`config.mk`:
```
export PLATFORM = ihp-sg13g2
export DESIGN_NAME = matmul_apb_slave
export DESIGN_NICKNAME = d
export VERILOG_FILES = /design/src/rtl/matmul_apb_slave.sv
export SDC_FILE = /design/constraint.sdc
export NUM_CORES = 2
export LEC_CHECK = 0
export ABC_AREA = 1
export BUFFER_PORTS_ARGS = -buffer_cell sg13g2_buf_1
export CORE_UTILIZATION = 35
export CTS_CLUSTER_DIAMETER = 60
export DETAILED_ROUTE_END_ITERATION = 6
export PLACE_DENSITY_LB_ADDON = 0.25
export SYNTH_ARGS = -nofsm -noshare
export SYNTH_HDL_FRONTEND = slang
export SYNTH_SLANG_ARGS = --single-unit
```
`constraint.sdc`:
```
create_clock -name clk_i -period 55.5 [get_ports clk_i]
set_input_delay 13.875 -clock clk_i [delete_from_list [all_inputs] [get_ports clk_i]]
set_output_delay 13.875 -clock clk_i [all_outputs]
set_load 0.01 [all_outputs]
```
`src/rtl/matmul_apb_slave.sv`:
```
// rtl/matmul_apb_slave.sv - APB responder for the matmul accelerator: register/operand decode, result storage, start/busy tracking.
// Writes complete in the first ACCESS cycle; reads register data and complete one cycle later.
module matmul_apb_slave #(
  parameter int DATA_WIDTH = 8,
  parameter int BUS_WIDTH  = 32,
  parameter int ADDR_WIDTH = 16,
  parameter int MAX_DIM    = BUS_WIDTH / DATA_WIDTH
) (
  input  logic                           clk_i,
  input  logic                           rst_i,
  input  logic                           psel_i,
  input  logic                           penable_i,
  input  logic                           pwrite_i,
  input  logic [MAX_DIM-1:0]             pstrb_i,
  input  logic [BUS_WIDTH-1:0]           pwdata_i,
  input  logic [ADDR_WIDTH-1:0]          paddr_i,
  output logic                           pready_o,
  output logic                           pslverr_o,
  output logic [BUS_WIDTH-1:0]           prdata_o,
  output logic                           busy_o,
  output logic                           start_o,
  output logic [BUS_WIDTH-1:0]           ctrl_o,
  input  logic [$clog2(MAX_DIM)-1:0]     a_raddr_i,
  output logic [BUS_WIDTH-1:0]           a_rdata_o,
  input  logic [$clog2(MAX_DIM)-1:0]     b_raddr_i,
  output logic [BUS_WIDTH-1:0]           b_rdata_o,
  input  logic                           sp_we_i,
  input  logic [2*$clog2(MAX_DIM)-1:0]   sp_waddr_i,
  input  logic [BUS_WIDTH-1:0]           sp_wdata_i,
  input  logic                           flags_we_i,
  input  logic [BUS_WIDTH-1:0]           flags_i,
  input  logic                           done_i
);

  localparam int LW  = $clog2(MAX_DIM);
  localparam int NSP = MAX_DIM * MAX_DIM;

  typedef enum logic [1:0] {IDLE, SETUP, ACCESS, RDWAIT} state_e;

  state_e                 state_q, state_d;
  logic [BUS_WIDTH-1:0]   ctrl_q, ctrl_d;
  logic                   busy_q, busy_d;
  logic                   start_q, start_d;
  logic [BUS_WIDTH-1:0]   prdata_q, prdata_d;
  logic                   rd_err_q, rd_err_d;
  logic [BUS_WIDTH-1:0]   a_q [MAX_DIM];
  logic [BUS_WIDTH-1:0]   b_q [MAX_DIM];
  logic [BUS_WIDTH-1:0]   sp_q [NSP];
  logic [BUS_WIDTH-1:0]   flags_q;

  logic [4:0]             offset;
  logic [LW-1:0]          line_idx;
  logic [2*LW-1:0]        elem_idx;
  logic                   is_ctrl, is_a, is_b, is_flags, is_sp, mapped;
  logic                   access_ok, wr_err, wr_fire, rd_fire, launch;
  logic [BUS_WIDTH-1:0]   rd_data;
  logic                   unused_paddr;

  function automatic logic [BUS_WIDTH-1:0] merge_lanes(input logic [BUS_WIDTH-1:0] old_v,
                                                        input logic [BUS_WIDTH-1:0] new_v,
                                                        input logic [MAX_DIM-1:0]   strb);
    logic [BUS_WIDTH-1:0] res;
    res = old_v;
    for (int k = 0; k < MAX_DIM; k++) begin
      if (strb[k]) res[k*DATA_WIDTH +: DATA_WIDTH] = new_v[k*DATA_WIDTH +: DATA_WIDTH];
    end
    return res;
  endfunction

  assign offset       = paddr_i[4:0];
  assign line_idx     = paddr_i[5 +: LW];
  assign elem_idx     = paddr_i[5 +: 2*LW];
  assign unused_paddr = ^paddr_i[ADDR_WIDTH-1:5+2*LW];

  assign is_ctrl  = (offset == 5'h00);
  assign is_a     = (offset == 5'h04);
  assign is_b     = (offset == 5'h08);
  assign is_flags = (offset == 5'h0C);
  assign is_sp    = (offset == 5'h10);
  assign mapped   = is_ctrl | is_a | is_b | is_flags | is_sp;

  // Only CONTROL/A/B are writable, and only while the core is idle.
  assign wr_err    = !(is_ctrl | is_a | is_b) | busy_q;
  assign access_ok = (state_q == ACCESS) && psel_i;
  assign wr_fire   = access_ok && pwrite_i && !wr_err;
  assign rd_fire   = access_ok && !pwrite_i;
  assign launch    = wr_fire && is_ctrl && pstrb_i[0] && pwdata_i[0];

  always_comb begin
    rd_data = '0;
    if (is_ctrl)       rd_data = ctrl_q;
    else if (is_a)     rd_data = a_q[line_idx];
    else if (is_b)     rd_data = b_q[line_idx];
    else if (is_flags) rd_data = flags_q;
    else if (is_sp)    rd_data = sp_q[elem_idx];
  end

  always_comb begin
    state_d = state_q;
    case (state_q)
      IDLE:   if (psel_i && !penable_i) state_d = SETUP;
      SETUP:  if (!psel_i) state_d = IDLE;
              else if (penable_i) state_d = ACCESS;
      ACCESS: if (!psel_i || pwrite_i) state_d = IDLE;
              else state_d = RDWAIT;
      RDWAIT: state_d = IDLE;
      default: state_d = IDLE;
    endcase
  end

  always_comb begin
    ctrl_d   = ctrl_q;
    busy_d   = busy_q;
    start_d  = launch;
    prdata_d = prdata_q;
    rd_err_d = rd_err_q;
    if (wr_fire && is_ctrl) begin
      ctrl_d    = merge_lanes(ctrl_q, pwdata_i, pstrb_i);
      ctrl_d[0] = 1'b0;
    end
    if (launch)      busy_d = 1'b1;
    else if (done_i) busy_d = 1'b0;
    if (rd_fire) begin
      prdata_d = mapped ? rd_data : '0;
      rd_err_d = !mapped;
    end
  end

  always_ff @(posedge clk_i or posedge rst_i) begin
    if (rst_i) begin
      state_q  <= IDLE;
      ctrl_q   <= '0;
      busy_q   <= 1'b0;
      start_q  <= 1'b0;
      prdata_q <= '0;
      rd_err_q <= 1'b0;
    end else begin
      state_q  <= state_d;
      ctrl_q   <= ctrl_d;
      busy_q   <= busy_d;
      start_q  <= start_d;
      prdata_q <= prdata_d;
      rd_err_q <= rd_err_d;
    end
  end

  always_ff @(posedge clk_i or posedge rst_i) begin
    if (rst_i) begin
      for (int i = 0; i < MAX_DIM; i++) begin
        a_q[i] <= '0;
        b_q[i] <= '0;
      end
      for (int i = 0; i < NSP; i++) sp_q[i] <= '0;
      flags_q <= '0;
    end else begin
      if (wr_fire && is_a) a_q[line_idx] <= merge_lanes(a_q[line_idx], pwdata_i, pstrb_i);
      if (wr_fire && is_b) b_q[line_idx] <= merge_lanes(b_q[line_idx], pwdata_i, pstrb_i);
      if (sp_we_i)    sp_q[sp_waddr_i] <= sp_wdata_i;
      if (flags_we_i) flags_q <= flags_i;
    end
  end

  // Write responses are combinational in ACCESS; read responses come from the registered capture.
  assign pready_o  = (access_ok && pwrite_i) || (state_q == RDWAIT);
  assign pslverr_o = (access_ok && pwrite_i && wr_err) || ((state_q == RDWAIT) && rd_err_q);
  assign prdata_o  = prdata_q;
  assign busy_o    = busy_q;
  assign start_o   = start_q;
  assign ctrl_o    = ctrl_q;
  assign a_rdata_o = a_q[a_raddr_i];
  assign b_rdata_o = b_q[b_raddr_i];

endmodule
```
After elaboration in Yosys (flattened, before gate mapping)
Cells that the tools add are included.
{ "totals": {"mem_bits_rw": 0, "input_bits": 132, "reg_bits": 868, "word_cells": 142, "rom_bits": 0, "n_memories": 0, "latchBits": 0} }
{ "classes": {"n_reduce_logical": 31, "addsub": 0, "mux": 51, "multipliers": 0, "div": 0, "magnitude_cmp": 7, "n_bitwise": 10, "eq_ne": 9, "n_shift": 0} }
{ "ops": {"columns": ["cell", "n"], "rows": [
  ["two-way mux 32 bit", 18],
  ["bitwise mux 512 bit", 1],
  ["binary-select mux 32 bit (select 2 bit)", 4],
  ["bitwise mux 128 bit", 2],
  ["binary-select mux 32 bit (select 4 bit)", 1],
  ["demux 32 bit (select 4 bit)", 1],
  ["two-way mux 8 bit", 16],
  ["demux 32 bit (select 2 bit)", 1],
  ["logical AND 1 bit", 14],
  ["equality test 5 x 4 -> 1 bit, second input constant", 2],
  [">= comparator 5 bit, second input constant", 2],
  ["NOT 4 -> 5 bit", 2],
  ["AND reduction 2 bit", 5],
  [">= comparator 3 bit, second input constant", 3],
  ["NOT 2 -> 3 bit", 3],
  ["two-way mux 2 bit", 4],
  ["case mux 2 bit (4 select lines)", 1],
  ["zero test 1 bit", 6],
  ["equality test 5 x 3 -> 1 bit, second input constant", 1],
  ["equality test 5 bit, second input constant", 1],
  ["zero test 5 bit", 1],
  ["< comparator 5 x 1 -> 1 bit, second input constant", 1],
  ["bitwise OR 1 bit", 5],
  ["equality test 2 bit, second input constant", 2],
  ["8 further kinds", 11]
]} }

Depth between registers and ports, before layout
{ "logic_depth": {"depth_word": 11, "depth_mapped": 14, "mapped_depth_nobuf": 10} }

Worst setup path after synthesis
OpenSTA, ideal clock, no wires.
{ "synth_path": {"path_type": "input-to-output", "from": "input a_raddr_i[0]", "to": "output a_rdata_o[10]", "path_stages": 5, "slack_ns": 27.246, "arrival_ns": 14.379, "required_time_ns": 41.625, "cell_sequence": "inv_1 -> buf_1 -> buf_1 -> nand2_1 -> a22oi_1"} }
{ "synth_between": {"elab_chain_len": 4} }
{ "synth_lines": {"columns": ["element", "line", "text"], "rows": [
  ["start: declaration", "23", "input logic [$clog2(MAX_DIM)-1:0] a_raddr_i,"],
  ["NOT 2 -> 3 bit (implied by the code)", "170", "assign a_rdata_o = a_q[a_raddr_i];"],
  ["binary-select mux 32 bit (select 2 bit)", "170", null],
  ["two-way mux 32 bit (implied by the code) (2 in series)", "170", null],
  ["end: declaration", "24", "output logic [BUS_WIDTH-1:0] a_rdata_o,"]
]} }
No other way between the ends. The select of a mux whose other input is x is not followed.

Worst setup path after layout
{ "layout_path": {"from": "input a_raddr_i[0]", "to": "output a_rdata_o[8]"} }
Same word-level chain as after synthesis.

==> summary.md <==
| Metric | Value |
|---|---|
| Status | finished with violations |
| Failing checks | fanout limit |
| Tot GR Track Use | 0.101 |
| Synth top area share | 0.532 |
| VDD IR max | 0.730 mV |
| Worst min path class | flop to flop |
| Synth area leaders | dfrbpq_1, nand2_1, o21ai_1, a21oi_1, a22oi_1 |
| Remaining antenna violation count | 0 |
| Synth Flop Type | dfrbpq_1 |
| Pins over their fanout limit | 1 |
| MaxCap Viol Count | 0 |
| Mapped Cells | 5154 |
| Average size of a mapped cell | 15.5 µm² |
| Total power | 1.84 mW |
| Cell mode on critical path | buf_1 |
| WL/cell | 35.7 µm |
| Post-CTS Setup Bufs | 0 |
| CTS sink count | 868 |
| Reg-to-Reg Start | state_q[1] |
| Worst slew pin tran | 0.797 ns |
| Fin util | 0.397 |
| Initial antenna violation count | 1 |
| Final-report hold violation count | 0 |
| Critical path launch point type | input pin |
| Netlist cell types | 30 |
| Slowest stage cell, crit path | buf_1 |
| PortBufs | 255 |
| H-tree Lvls | 5 |
| Global route total overflow | 0 |
| DRT iter0 DRCs | 2113 |
| DR pass1 iterations | 5 |
| Horiz. Die Dim | 513 µm |
| Peak Freq | 34.3 MHz |
| Root Buffer | buf_16 |
| R2r endpoint | a_q[42] |
| Kind of cell adding the most delay to the critical path | buffers and inverters |
| Diode count | 0 |
| RSZ-0062 raised after global routing | no |
| CP peak stage delay | 0.23 ns |
| Num CTS Buffers | 173 |
| Reg clk slew, reported paths | 0.02 ns |
| Yosys Warn Count | 1 |
| XOR/XNOR share of the synthesized area | 0 |
| Post-synth net total | 5286 |
| Register area share after synthesis | 0.532 |
| Power Dens Cells | 20.4 nW/µm² |
| Largest family of logic cells by synthesized area | simple AND/OR/NAND/NOR gates |
| Final-report setup violation count | 0 |
| Final Critical Period | 29.19 ns |
| Max Slew Vio Count | 0 |
| Pre-CTS WS | 26.32 ns |
| N_taps | 0 |
| Fillers | 14300 |
| Area after DPL | 81400 µm² |
| Buffers & Inverters on Critical Path | 7 |
| Multi-input gate area | 30500 µm² |
| CTS tree | built |
| DRC viols | 0 |
| Initial Util | 0.352 |
| Largest net degree at the start of global routing | 17 |
| Flop-to-flop setup slack | 53.05 ns |
| Register area | 42500 µm² |
| Die area | 263000 µm² |
| Required time of the critical path | 41.62 ns |
| Final GP Congestion | 0.544 |
| Worst Skew | 0.00989 ns |
| # rows | 126 |
| Most common cell after layout, fill and taps aside | nand2_1 |
| Reg2Reg Depth | 12 |
| Number of global-route vias before repair | 38600 |
| Share of cells above drive strength 1 | 0.0646 |
| Final worst setup slack | 26.31 ns |
| Worst Setup End Kind | output pin |
| Final net count | 5962 |
| Multiplexer share of the synthesized area | 0.00727 |
| Post-synthesis simple-gate area fraction | 0.208 |
| Area growth, synth to finish | 12.8% |
| Drt total wl | 210000 µm |
| Commonest cells after routing, fill and taps aside | nand2_1, buf_1, dfrbpq_1 |
| Final instance area | 90100 µm² |
| Worst slew margin | 0.682 |
| Critical Path, Cell by Cell | buf_1 > buf_1 > buf_1 > buf_1 > buf_1 > buf_1 > a21oi_1 > a22oi_1 > buf_1 |
| Hold Path End | sp_q[409] |
| First-pass GRT wire length | 305000 µm |
| Critical-path maximum fanout | 8 |
| Hold depth | 2 |
| Vert. Die Dim | 513 µm |
| Total Neg Setup Slack | 0 ns |
| Vias | 38300 |
| Clock Latency Late Sink | 0.41 ns |
| Tcrit/Tclk final | 0.526 |
| Dominant cell type by area after synthesis | dfrbpq_1 |
| Max Root-Sink Buffers | 4 |
| HPWL after DPL | 164000 µm |
| Compound-gate portion of the synthesized area | 0.167 |
| Leakage | 9050 nW |
| CP arrival | 15.31 ns |
| Via density | 6.51 |
| Cts hold-fix bufs | 0 |
| Core area | 227000 µm² |
| Crit path kind | input pin to output pin |
| # resized after CTS | 0 |
| Hold Crit Start | sp_q[409] |
| I/O pin count | 264 |
| Register bit total from synthesis | 868 |
| Area of the mapped netlist | 79900 µm² |
[synth_stat cells (all sizes together) (9+ instances only)]
cell	n
a21o	9
a21oi	454
a22oi	189
buf	453
dfrbpq	868
inv	263
mux2	32
nand2	1535
nand3	198
nand4	24
nor2	228
nor2b	119
nor3	11
o21ai	762
[worst reg2reg max path, stage by stage (launching register included)]
cell and delay, ns:
dfrbpq_1 0.20, inv_1 0.08, nor4_2 0.14, and2_2 0.20
nand2_2 0.14, nor2_2 0.26, buf_1 0.25, buf_1 0.23
buf_1 0.22, buf_1 0.24, buf_1 0.21, nand2_2 0.07
o21ai_1 0.05
[cell type report]
type                    count  share of cell area
clock buffers             191              0.0932
clock inverters            40             0.00316
inverters                 263              0.0161
multi-input cells        3569               0.339
flip-flops and latches    868               0.472
tie cells                   1           0.0000805
repair buffers            954              0.0768
[cells by family (layout without fill, tap and decap cells)]
logic type,Yosys count,in the layout
muxes,32,32
DFF,868,868
AOI/OAI and AO/OA,1414,1414
and+or+nand+nor,2123,2123
buffers and inverters,716,1448
other,1,1
[worst max path at each step]
stage,startpoint,endpoint,slack [ns],cells past startpoint
finish,a_raddr_i[0],a_rdata_o[8],26.31,9
CTS,a_raddr_i[0],a_rdata_o[5],26.31,9
global placement,a_raddr_i[0],a_rdata_o[5],26.33,9
detailed placement,a_raddr_i[0],a_rdata_o[5],26.32,9
global route,a_raddr_i[0],a_rdata_o[5],26.17,9
floorplan,rst_i,a_q[0],26.88,1
[per-layer routing]
layer   vias to the layer above  wire, µm  global-route usage
Metal1                    19100         -                   -
Metal2                    18400    103000               0.234
Metal3                      815     98800               0.170
Metal4                        4      7880             0.00517
Metal5                        -        44                   0
[registers in the layout (all words and copies together), names as in the netlist]
signal    cells
a_q         128
b_q         128
busy_o        1
ctrl_o       31
flags_q      32
prdata_o     32
rd_err_q      1
sp_q        512
start_o       1
state_q       2
[through the flow]
stage | std cells | hold slack, ns
after CTS | 5886 | 0.287
final | 5886 | 0.284
after global placement | 5655 | 0.274
after global routing | 5886 | 0.296
after floorplan | 5154 | 0.266
after detailed placement | 5655 | 0.279
[power by group]
part | internal, mW | switching (mW)
clock network | 0.488 | 0.224
registers | 0.945 | 0.0294
logic | 0.0497 | 0.0897
total | 1.48 | 0.344
(Power assumes the default switching activity.)
